[config.mk]
export PLATFORM = asap7
export DESIGN_NAME = qosc_config_loader
export DESIGN_NICKNAME = d
export VERILOG_FILES = /design/src/rtl/qosc_config_loader.sv
export SDC_FILE = /design/constraint.sdc
export NUM_CORES = 1
export LEC_CHECK = 0
export ABC_AREA = 1
export BUFFER_PORTS_ARGS = -buffer_cell BUFx2_ASAP7_75t_R
export CAP_MARGIN = 15
export CORE_MARGIN = 1
export CORE_UTILIZATION = 40
export CORNER = TC
export DETAILED_ROUTE_END_ITERATION = 6
export PLACE_DENSITY_LB_ADDON = 0.15
export REMOVE_ABC_BUFFERS = 1
export SYNTH_ARGS = -nofsm -noshare
export SYNTH_HDL_FRONTEND = slang
export SYNTH_SLANG_ARGS = --single-unit
[constraint.sdc]
# times in ps, capacitances in fF
create_clock -name clk -period 300 [get_ports clk]
set_input_delay 60 -clock clk [delete_from_list [all_inputs] [get_ports clk]]
set_output_delay 60 -clock clk [all_outputs]
set_load 0.5 [all_outputs]
[src/rtl/qosc_config_loader.sv]
// Byte-serial loader for the quadrature oscillator preload words.
// Assembles a checksummed frame in shadow registers and commits it atomically with a load strobe.
module qosc_config_loader #(
    parameter int unsigned WIDTH       = 16,
    parameter int unsigned TIMEOUT     = 1023,
    parameter int unsigned LOAD_CYCLES = 4
) (
    input  logic             clk,
    input  logic             rst,
    input  logic [7:0]       data_in,
    input  logic             data_valid,
    output logic             data_ready,
    output logic [WIDTH-1:0] re_coeff,
    output logic [WIDTH-1:0] im_coeff,
    output logic [WIDTH-1:0] power,
    output logic [WIDTH-1:0] accu_re_init,
    output logic [WIDTH-1:0] accu_im_init,
    output logic             load,
    output logic             err_checksum,
    output logic             err_timeout,
    output logic [7:0]       frame_cnt
);

    localparam int unsigned NBYTES = 10;
    localparam int unsigned SH_W   = 8 * NBYTES;
    localparam int unsigned TO_W   = $clog2(TIMEOUT + 1);
    localparam int unsigned LC_W   = 4;
    localparam int unsigned IDX_W  = 4;
    localparam logic [7:0]  HEADER = 8'hA5;

    typedef enum logic [1:0] {
        S_IDLE,
        S_PAYLOAD,
        S_CHECK,
        S_LOAD
    } state_t;

    state_t           state_q, state_d;
    logic             ready_q, ready_d;
    logic             load_q, load_d;
    logic             errc_q, errc_d;
    logic             errt_q, errt_d;
    logic [7:0]       fcnt_q, fcnt_d;
    logic [7:0]       csum_q, csum_d;
    logic [IDX_W-1:0] idx_q, idx_d;
    logic [TO_W-1:0]  to_q, to_d;
    logic [LC_W-1:0]  lcnt_q, lcnt_d;
    logic [SH_W-1:0]  shadow_q, shadow_d;
    logic [WIDTH-1:0] re_q, re_d, im_q, im_d, pw_q, pw_d, ar_q, ar_d, ai_q, ai_d;
    logic             accept;
    logic             to_expire;

    assign accept    = data_valid && ready_q;
    assign to_expire = (to_q == TO_W'(TIMEOUT - 1));

    // Next-state logic; shadow is a shift register so byte 0 (re_coeff MSB) lands at the top
    always_comb begin
        state_d  = state_q;
        ready_d  = ready_q;
        load_d   = load_q;
        errc_d   = errc_q;
        errt_d   = errt_q;
        fcnt_d   = fcnt_q;
        csum_d   = csum_q;
        idx_d    = idx_q;
        to_d     = to_q;
        lcnt_d   = lcnt_q;
        shadow_d = shadow_q;
        re_d     = re_q;
        im_d     = im_q;
        pw_d     = pw_q;
        ar_d     = ar_q;
        ai_d     = ai_q;

        case (state_q)
            S_IDLE: begin
                if (accept && data_in == HEADER) begin
                    errc_d  = 1'b0;
                    errt_d  = 1'b0;
                    csum_d  = 8'h00;
                    idx_d   = '0;
                    to_d    = '0;
                    state_d = S_PAYLOAD;
                end
            end
            S_PAYLOAD: begin
                if (accept) begin
                    shadow_d = {shadow_q[SH_W-9:0], data_in};
                    csum_d   = csum_q ^ data_in;
                    idx_d    = idx_q + IDX_W'(1);
                    to_d     = '0;
                    if (idx_q == IDX_W'(NBYTES - 1)) begin
                        state_d = S_CHECK;
                    end
                end else if (to_expire) begin
                    errt_d  = 1'b1;
                    to_d    = '0;
                    state_d = S_IDLE;
                end else begin
                    to_d = to_q + TO_W'(1);
                end
            end
            S_CHECK: begin
                if (accept) begin
                    to_d = '0;
                    if (data_in == csum_q) begin
                        re_d    = WIDTH'(shadow_q[79:64]);
                        im_d    = WIDTH'(shadow_q[63:48]);
                        pw_d    = WIDTH'(shadow_q[47:32]);
                        ar_d    = WIDTH'(shadow_q[31:16]);
                        ai_d    = WIDTH'(shadow_q[15:0]);
                        load_d  = 1'b1;
                        ready_d = 1'b0;
                        fcnt_d  = fcnt_q + 8'd1;
                        lcnt_d  = LC_W'(1);
                        state_d = S_LOAD;
                    end else begin
                        errc_d  = 1'b1;
                        state_d = S_IDLE;
                    end
                end else if (to_expire) begin
                    errt_d  = 1'b1;
                    to_d    = '0;
                    state_d = S_IDLE;
                end else begin
                    to_d = to_q + TO_W'(1);
                end
            end
            S_LOAD: begin
                if (lcnt_q == LC_W'(LOAD_CYCLES)) begin
                    load_d  = 1'b0;
                    ready_d = 1'b1;
                    lcnt_d  = '0;
                    state_d = S_IDLE;
                end else begin
                    lcnt_d = lcnt_q + LC_W'(1);
                end
            end
            default: state_d = S_IDLE;
        endcase
    end

    always_ff @(posedge clk) begin
        if (rst) begin
            state_q  <= S_IDLE;
            ready_q  <= 1'b1;
            load_q   <= 1'b0;
            errc_q   <= 1'b0;
            errt_q   <= 1'b0;
            fcnt_q   <= 8'h00;
            csum_q   <= 8'h00;
            idx_q    <= '0;
            to_q     <= '0;
            lcnt_q   <= '0;
            shadow_q <= '0;
            re_q     <= '0;
            im_q     <= '0;
            pw_q     <= '0;
            ar_q     <= '0;
            ai_q     <= '0;
        end else begin
            state_q  <= state_d;
            ready_q  <= ready_d;
            load_q   <= load_d;
            errc_q   <= errc_d;
            errt_q   <= errt_d;
            fcnt_q   <= fcnt_d;
            csum_q   <= csum_d;
            idx_q    <= idx_d;
            to_q     <= to_d;
            lcnt_q   <= lcnt_d;
            shadow_q <= shadow_d;
            re_q     <= re_d;
            im_q     <= im_d;
            pw_q     <= pw_d;
            ar_q     <= ar_d;
            ai_q     <= ai_d;
        end
    end

    assign data_ready   = ready_q;
    assign load         = load_q;
    assign err_checksum = errc_q;
    assign err_timeout  = errt_q;
    assign frame_cnt    = fcnt_q;
    assign re_coeff     = re_q;
    assign im_coeff     = im_q;
    assign power        = pw_q;
    assign accu_re_init = ar_q;
    assign accu_im_init = ai_q;

endmodule

==> metrics, run 1 <==
status=completed; Synth area leaders=DFFHQNx1 42%, AO21x1 10%, AOI21x1 9.4%; ANT nets after route=0; Setup CP Type=flop to flop; Cell Area, Placed=149 µm²; Peak supply drop=0.00410 V; most frequent cells after synthesis=200 x DFFHQNx1, 165 x AO21x1, 131 x INVx1; post-synthesis sequential area ratio=41.7%; Placed Cells=approximately 1,300; gpl congestion=0.517; fin. max-slew vios=0; first-pass GRT wire length=3730 µm; setup_tns=0 ps; P&R area growth vs syn=10.7%; Total GRT Usage=approximately 6.5%; total of max-cap violations=0; Iter 0 DRT Violations=137; CP max stage delay=65 ps; # port buffers=between 100 and 150; crit path cell chain=XNOR2x2, NOR2x1, NAND2x2, NOR3x2, BUFx6f, BUFx6f, AO21x1, NOR2x2; Primary FF master, synth=DFFHQNx1; Adder-Cell Fraction of Synth Area=0%; compound-cell area share of the yosys netlist=21.8%; endpoints failing setup=0; Yosys warning total=1; fmax=3470 MHz; CTS Buf Count=17; post-route core utilization=45.2%; CP endpoint kind=flop; Yosys reg bits=200; asr flop ratio synth=0%; vias in the first global route=7,768; Die ar.=428 µm²; CTS Root Cell=BUFx4; synthesized area per cell=~0.14 µm²; leading area contributor after synthesis=DFFHQNx1; vias per cell=~6.3; synthesized area=140 µm²; Top cell by count, worst path=BUFx6f; routed vias=8,063; Initial Utilization=40.9%; Setup Skew=7.47 ps; Critical Path Start Type=flop; critical-path maximum fanout=14; final cell count without fillers=1,287; Worst-Skew Late Latency=87 ps; Detail Placement HPWL=1590 µm; final worst setup slack=between 10 and 15 ps; Distinct cells, synth=29; DRC errors left=0; post-detailed-route wirelength per cell=1.73 µm; WL final=2230 µm; most common cell in the netlist=DFFHQNx1; power per cell area=9620 nW/µm²; Post-CTS Setup Inserts=0; min Tclk post-route=~290 ps; final-stage net count=1,149; max_slew headroom=73.5%; Sink Count=200; largest net degree at the start of global routing=just under 70; simple logic cell fraction of the synthesized area=24.0%; Worst Path Buf+Inv=2; synthesized instance count=around 1,000; total global routing overflow=0; # rows=68; slowest CP cell=DFFHQNx1; largest family of logic cells by synthesized area=simple AND/OR/NAND/NOR gates; height of the die=20.7 µm; CTS Hold Buffers Added=0; DRT Pass-1 Iters=3; Die X-Extent=between 20 and 25 µm; H-Tree Depth=4; CP delay by family, top=simple AND/OR/NAND/NOR gates; post-layout power=1.49 mW; period utilization=a little over nine tenths; pin slew with the least headroom to its limit=~85 ps; worst slack, placed=roughly 1.3 ps; Core ar.=342 µm²; post-synth top area share=41.7%; clk buf depth=2; worst min path class=primary input to flop; Clock transition at path regs=between 20 and 25 ps; Boundary Pins=103; Crit path arrival time=roughly 360 ps; RSZ-0062 raised after global routing=false; Critical Path RT=371 ps; share of layout cells above drive strength 1=26.8%; XOR/XNOR share of the synthesized area=2.64%; Finished Cell Area=155 µm²; final hold violations=0; final hold slack=17.0 ps; Leak=147 nW; CTS tree=built; ant diodes=0
path summary, 6_finish.rpt:
check / slack, ps / end / cells after the start / startpoint
max: 12 / im_coeff[11]$_SDFFE_PP0P_ / 8 / csum_q[2]$_SDFFE_PP0P_
min: 17 / idx_q[1]$_SDFFE_PP0P_ / 2 / rst
max reg2reg: 12 / im_coeff[11]$_SDFFE_PP0P_ / 8 / csum_q[2]$_SDFFE_PP0P_
min reg2reg: 49 / shadow_q[63]$_SDFFE_PP0P_ / 1 / shadow_q[55]$_SDFFE_PP0P_
layout make-up:
class                           count  area [µm²]
Fill cell                        1761         187
Multi-Input combinational cell    635        67.7
Sequential cell                   200        58.3
Timing Repair Buffer              149        12.9
Inverter                          135        6.05
Clock buffer                       21        4.20
Tap cell                          136        3.97
Clock inverter                     11        1.63
routing by layer:
layer | part of all wire, % | wire length, µm | GRT usage, % | vias up
M7 | 0 | 0 | 0 | -
M6 | 0 | 0 | 0 | 0
M5 | 1.9 | 42 | 1.45 | 0
M4 | 4.6 | 102 | 1.83 | 67
M3 | 46 | 1020 | 12.2 | 230
M2 | 47 | 1060 | 16.5 | 4307
M1 | - | - | - | 3459
flip-flops by register name (all words and copies together) (netlist names), 4 cells and up:
name and count:
re_coeff 16, accu_re_init 16, shadow_q 80, power 16, csum_q 8, accu_im_init 16
frame_cnt 8, idx_q 4, to_q 10, im_coeff 16, lcnt_q 4
cell usage in the layout (no fill, tap or decap), types with 4 or more instances in the layout:
master / count
AND3x1: 5
AO21x1: 165
AND2x2: 7
OA211x2: 4
BUFx2: 102
AOI21x1: 113
NAND3x1: 13
BUFx10: 18
NAND2x2: 5
INVx1: 130
NOR2x2: 80
DFFHQNx1: 200
BUFx3: 26
OAI21x1: 17
NOR2x1: 126
NOR3x1: 4
XOR2x2: 15
OR3x1: 6
XNOR2x2: 8
NAND2x1: 62
INVx5: 5
BUFx6f: 20
worst register-to-register path: stages (launching register included):
cell and delay [ps]:
DFFHQNx1 65, XNOR2x2 38, NOR2x1 16, NAND2x2 21, NOR3x2 24, BUFx6f 28
BUFx6f 36, AO21x1 34, NOR2x2 11
power breakdown:
group / total (mW) / internal [mW] / switching (mW)
logic: 0.0683 / 0.0255 / 0.0427
clock network: 0.630 / 0.314 / 0.316
registers: 0.790 / 0.789 / 0.00126
cell families (layout without fill, tap and decap cells):
kind of cell / after synthesis / count (layout)
simple gates: 310 / 310
compound gates: 302 / 302
flops: 200 / 200
buf+inv: 198 / 316
xor+xnor: 23 / 23
what timing repair did:
item                                    4_1_cts  5_1_grt
endpoints found under the setup margin        0        1
hold endpoints to repair                      0        0
gates resized for setup                       0        1
Note: power is estimated with default switching activity, not from simulation.
==> run 2, diff against run 1 <==
--- a/config.mk
+++ b/config.mk
@@ -6,12 +6,12 @@
 export NUM_CORES = 1
 export LEC_CHECK = 0
 export ABC_AREA = 1
-export BUFFER_PORTS_ARGS = -buffer_cell BUFx2_ASAP7_75t_R
 export CAP_MARGIN = 15
 export CORE_MARGIN = 1
 export CORE_UTILIZATION = 40
 export CORNER = TC
 export DETAILED_ROUTE_END_ITERATION = 6
+export DONT_BUFFER_PORTS = 1
 export PLACE_DENSITY_LB_ADDON = 0.15
 export REMOVE_ABC_BUFFERS = 1
 export SYNTH_ARGS = -nofsm -noshare
==> metrics, run 2 (same netlist as run 1, synthesis figures left out) <==
slowest CP cell=DFFHQNx1; Die ar.=428 µm² (unchanged); final hold slack=7.53 ps (-9.50 ps); total of max-cap violations=0 (unchanged); vias in the first global route=7,266 (-6.5%); Worst-Skew Late Latency=87 ps (about the same); WL final=2290 µm (+2.7%); critical-path maximum fanout=47 (+33); clk buf depth=2 (unchanged); period utilization=99.0% (+3.0 points); first-pass GRT wire length=3700 µm (-0.88%); CTS tree=built; P&R area growth vs syn=6.55%; power per cell area=10,400 nW/µm² (+8.5%); Detail Placement HPWL=1480 µm (-7.3%); Largest Register=shadow_q; ANT nets after route=0 (unchanged); Worst Path Buf+Inv=2 (unchanged); CP endpoint kind=flop; routed vias=7,767 (-3.7%); H-Tree Depth=4 (unchanged); # rows=68 (unchanged); status=completed; height of the die=20.7 µm (unchanged); max_slew headroom=20.0% (-54 points); Total GRT Usage=6.66% (+0.12 points); pin slew with the least headroom to its limit=256 ps (+171 ps); Iter 0 DRT Violations=74 (-46%); share of layout cells above drive strength 1=20.5% (-6.2 points); post-route core utilization=43.5% (-1.7 points); gpl congestion=0.516 (about the same); post-detailed-route wirelength per cell=1.91 µm (+10%); RSZ-0062 raised after global routing=true; Setup Skew=6.31 ps (-1.17 ps); CP delay by family, top=simple AND/OR/NAND/NOR gates; total global routing overflow=0 (unchanged); crit path cell chain=XNOR2x2, NOR2x1, NAND2x2, NOR3x2, BUFx12f, BUFx3, NOR2x1, NOR2x2; CTS Buf Count=17 (unchanged); largest net degree at the start of global routing=142 (+110%); Initial Utilization=40.9% (unchanged); most frequent cells in the layout=200 x DFFHQNx1, 165 x AO21x1, 131 x INVx1; Crit path arrival time=369 ps (+10 ps); Peak supply drop=0.00358 V (-13%); endpoints failing setup=0 (unchanged); Setup CP Type=flop to flop; DRC errors left=0 (unchanged); Sink Count=200 (unchanged); most common cell after layout, fill and taps aside=DFFHQNx1; Critical Path RT=372 ps (about the same); vias per cell=6.49 (+3.6%); final hold violations=0 (unchanged); min Tclk post-route=297 ps (+9.06 ps); CP max stage delay=58 ps (-6 ps); worst min path class=primary input to flop; CTS Root Cell=BUFx4; Die X-Extent=20.7 µm (unchanged); Top cell by count, worst path=NOR2x1; Leak=138 nW (-6.2%); fmax=3370 MHz (-3.0%); Boundary Pins=103 (unchanged); # port buffers=0 (-100%); max reg flops=80 (unchanged); Clock transition at path regs=20 ps (about the same); Critical Path Start Type=flop; ant diodes=0 (unchanged); Core ar.=342 µm² (unchanged); fin. max-slew vios=0 (unchanged); final-stage net count=1,061 (-7.7%); DRT Pass-1 Iters=4 (+1)
run 2: cell types whose count changed in the layout (fill, tap and decap cells not counted), sizes merged:
cell     previous run  this run
CKINVDC             2         1
BUF               170        87
INV               144       138
run 2: final timing paths:
| kind | start | endpoint | slack (ps) | depth (start not counted) |
|---|---|---|---|---|
| min | data_in[2] | shadow_q[2]$_SDFFE_PP0P_ | 8 | 2 |
| max reg2reg | csum_q[0]$_SDFFE_PP0P_ | accu_re_init[10]$_SDFFE_PP0P_ | 3 | 8 |
| max | csum_q[0]$_SDFFE_PP0P_ | accu_re_init[10]$_SDFFE_PP0P_ | 3 | 8 |
| min reg2reg | shadow_q[24]$_SDFFE_PP0P_ | shadow_q[32]$_SDFFE_PP0P_ | 50 | 1 |
run 2: metrics by stage:
step / setup TNS (ps) / instances / setup WS (ps) / total power [mW] / cell area (µm²)
4_1_cts: 0 / 1195 / 5.70 / 1.57 / 149
2_1_floorplan: -57568 / 970 / -501 / 0.865 / 132
6_report: 0 / 1197 / 2.93 / 1.55 / 149
3_3_place_gp: 0 / 1152 / 1.65 / 0.870 / 141
5_1_grt: -19.8 / 1197 / -5.27 / 1.59 / 149
3_5_place_dp: -3.86 / 1152 / -1.50 / 0.869 / 141
run 2: cell type report:
cell class | instances | area (µm²)
sequential | 200 | 58.3
fill | 1710 | 193
clock inverter | 4 | 0.612
multi-input combinational | 635 | 67.7
clock buffer | 26 | 5.77
timing repair buffer | 61 | 6.49
inverter | 135 | 6.05
tap | 136 | 3.97
run 2: report_power, final:
group	internal [mW]	switching (mW)	total (mW)
Clock	0.413	0.292	0.705
Combinational	0.0246	0.0333	0.0580
Sequential	0.791	0.00123	0.792
run 2: per-layer routing:
layer / share of wire [%] / vias up / wire (µm) / track usage [%]
M7: 0 / - / 0 / 0
M1: - / 3281 / - / -
M4: 5.3 / 74 / 122 / 2.14
M2: 47 / 4184 / 1080 / 16.7
M5: 3.0 / 0 / 68 / 1.89
M6: 0 / 0 / 0 / 0
M3: 44 / 228 / 1020 / 12.0
run 2: what timing repair did:
| action | in CTS | in global routing |
|---|---|---|
| setup buffers | 0 | 0 |
| pin swaps | 0 | 1 |
| endpoints found under the hold margin | 53 | 30 |
| gates resized for setup | 1 | 7 |
| hold buffers | 13 | 2 |
| endpoints found under the setup margin | 3 | 24 |
==> run 3, diff against run 2 <==
--- a/config.mk
+++ b/config.mk
@@ -7,6 +7,8 @@
 export LEC_CHECK = 0
 export ABC_AREA = 1
 export CAP_MARGIN = 15
+export CELL_PAD_IN_SITES_DETAIL_PLACEMENT = 1
+export CELL_PAD_IN_SITES_GLOBAL_PLACEMENT = 2
 export CORE_MARGIN = 1
 export CORE_UTILIZATION = 40
 export CORNER = TC
==> metrics, run 3 (same netlist as run 1, synthesis figures left out) <==
status=completed; Crit path arrival time=362 ps (-7 ps); vias per cell=6.52 (+0.47%); worst min path class=primary input to flop; max reg flops=80 (unchanged); Crit path depth=8 (unchanged); ant diodes=0 (unchanged); CTS Buf Count=17 (unchanged); DRT Pass-1 Iters=4 (unchanged); Worst Setup SP=csum_q[7]$_SDFFE_PP0P_; final hold violations=0 (unchanged); post-layout power=1.53 mW (-1.7%); Worst-Skew Late Latency=89 ps (about the same); critical-path maximum fanout=36 (-23%); FF-to-FF Start=csum_q[7]$_SDFFE_PP0P_; WL final=2380 µm (+4.0%); total of max-cap violations=0 (unchanged); H-Tree Depth=4 (unchanged); Boundary Pins=103 (unchanged); Die X-Extent=20.7 µm (unchanged); Reg-to-Reg End=frame_cnt[2]$_SDFFE_PP0P_; CP delay by family, top=simple AND/OR/NAND/NOR gates; endpoints failing setup=0 (unchanged); Critical Path RT=366 ps (-6 ps); Sink Count=200 (unchanged); crit path cell chain=XNOR2x2, NOR2x1, NAND2x2, NOR3x2, BUFx10, INVx5, NAND2x1, AOI21x1; pin slew with the least headroom to its limit=215 ps (-41.5 ps); most frequent cells in the layout=200 x DFFHQNx1, 165 x AO21x1, 131 x INVx1; Setup CP Type=flop to flop; largest net degree at the start of global routing=158 (+11%); routed vias=7,784 (+0.22%); final-stage net count=1,057 (-0.38%); Total GRT Usage=6.87% (+0.21 points); clk buf depth=2 (unchanged); ANT nets after route=0 (unchanged); CTS tree=built; first-pass GRT wire length=3840 µm (+3.8%); CP endpoint kind=flop; Logic pwr share=4.2% (+0.5 points); RSZ-0062 raised after global routing=true; DRC errors left=0 (unchanged); Core ar.=342 µm² (unchanged); fin. max-slew vios=0 (unchanged); fmax=3380 MHz (+0.34%); Die ar.=428 µm² (unchanged); vias in the first global route=7,661 (+5.4%); CTS Root Cell=BUFx4; Flop pwr share=51.8% (+0.9 points); gpl congestion=0.506 (-2.1%); slowest CP cell=DFFHQNx1; power per cell area=10,300 nW/µm² (-1.2%); Iter 0 DRT Violations=139 (+88%); clock share of power=44.0% (-1.3 points); worst-case reg-to-reg path depth=8 (unchanged); Worst Path Buf+Inv=2 (unchanged); Layout fillers=2,058 (+20%); cell-internal power=1.19 mW (-2.8%); post-detailed-route wirelength per cell=1.99 µm (+4.2%); P&R area growth vs syn=5.97%; height of the die=20.7 µm (unchanged); Critical path destination=frame_cnt[2]$_SDFFE_PP0P_; worst slack, placed=6.89 ps (+8.40 ps); CP max stage delay=64 ps (+5 ps); R2R Setup Slk=4 ps (about the same); share of layout cells above drive strength 1=20.4% (-0.13 points); # port buffers=0 (unchanged); Detail Placement HPWL=1460 µm (-1.2%); min Tclk post-route=296 ps (-1.01 ps); Clock transition at path regs=18 ps (-2 ps); Net Sw Frac=21.8% (+0.86 points); Leak=135 nW (-1.5%); max_slew headroom=32.9% (+13 points); Peak supply drop=0.00456 V (+27%); final worst setup slack=3.95 ps (+1.01 ps); Initial Utilization=40.9% (unchanged); Critical Path Start Type=flop; # rows=68 (unchanged); total global routing overflow=0 (unchanged); post-route core utilization=43.3% (-0.24 points); Largest Register=shadow_q; switching power total=0.334 mW (+2.3%); Setup Skew=7.26 ps (+0.953 ps); period utilization=98.7% (-0.34 points); most common cell after layout, fill and taps aside=DFFHQNx1
==> run 3: changes by cell type in the layout (fill, tap and decap cells not counted), moves of 2 or more <==
| cell | before | now |
|---|---|---|
| BUFx12f | 2 | 0 |
| BUFx3 | 37 | 17 |
| BUFx2 | 16 | 33 |
| INVx6 | 1 | 3 |
==> run 3: stage by stage <==
| step | instance area, µm² | setup TNS [ps] | hold slack (ps) | cells |
|---|---|---|---|---|
| global route | 148 | -40.6 | -6.24 | 1194 |
| CTS | 146 | 0 | 0.618 | 1171 |
| finish | 148 | 0 | 0.345 | 1194 |
| global placement | 139 | 0 | 54.9 | 1125 |
| detailed placement | 139 | 0 | 53.9 | 1125 |
| floorplan | 132 | -57568 | 50.2 | 970 |
==> run 3: area by class of cell <==
cell class	instances	area (µm²)	share of cell area [%]
multi-input cells	635	67.8	45.8
well taps	136	3.97	2.68
flip-flops and latches	200	58.3	39.4
inverters	135	6.07	4.09
repair buffers	57	6.12	4.13
clock inverters	5	0.525	0.354
clock buffers	26	5.34	3.60
==> run 3: power by group through the flow <==
stage / Sequential [mW] / Clock, mW / Combinational [mW]
final: 0.791 / 0.672 / 0.0643
after global routing: 0.790 / 0.709 / 0.0676
after CTS: 0.792 / 0.689 / 0.0533
after detailed placement: 0.821 / 0 / 0.0468
after global placement: 0.821 / 0 / 0.0467
after floorplan: 0.821 / 0 / 0.0435
==> run 3: worst min-delay path by stage <==
stage | start | endpoint | slack [ps] | depth (start not counted)
6_report | rst | shadow_q[36]$_SDFFE_PP0P_ | 0.3 | 3
5_1_grt | rst | shadow_q[30]$_SDFFE_PP0P_ | -6 | 3
4_1_cts | rst | accu_im_init[4]$_SDFFE_PP0P_ | 0.6 | 2
3_5_place_dp | err_checksum$_SDFFE_PP0P_ | err_checksum$_SDFFE_PP0P_ | 54 | 1
3_3_place_gp | shadow_q[24]$_SDFFE_PP0P_ | shadow_q[32]$_SDFFE_PP0P_ | 55 | 1
2_1_floorplan | err_checksum$_SDFFE_PP0P_ | err_checksum$_SDFFE_PP0P_ | 50 | 1
==> run 3: layer usage <==
metal  up-vias  GRT usage, %  wire [µm]
M7           -             0          0
M6           0             0          0
M5           0          1.86         68
M4          73          2.47        139
M3         205          13.0       1110
M2        4232          16.3       1070
M1        3274             -          -
==> run 3: worst min-delay path: cells and delay by family <==
family | cells | cell delay, ps
AOI/OAI and AO/OA | 2 | 21
buffers and inverters | 1 | 17
==> run 3: timing repair <==
item                                    CTS  global route
setup buffers                             0             6
resized for setup                         0             4
hold buffers                             15            15
hold endpoints to repair                 37            40
endpoints found under the setup margin    0            76
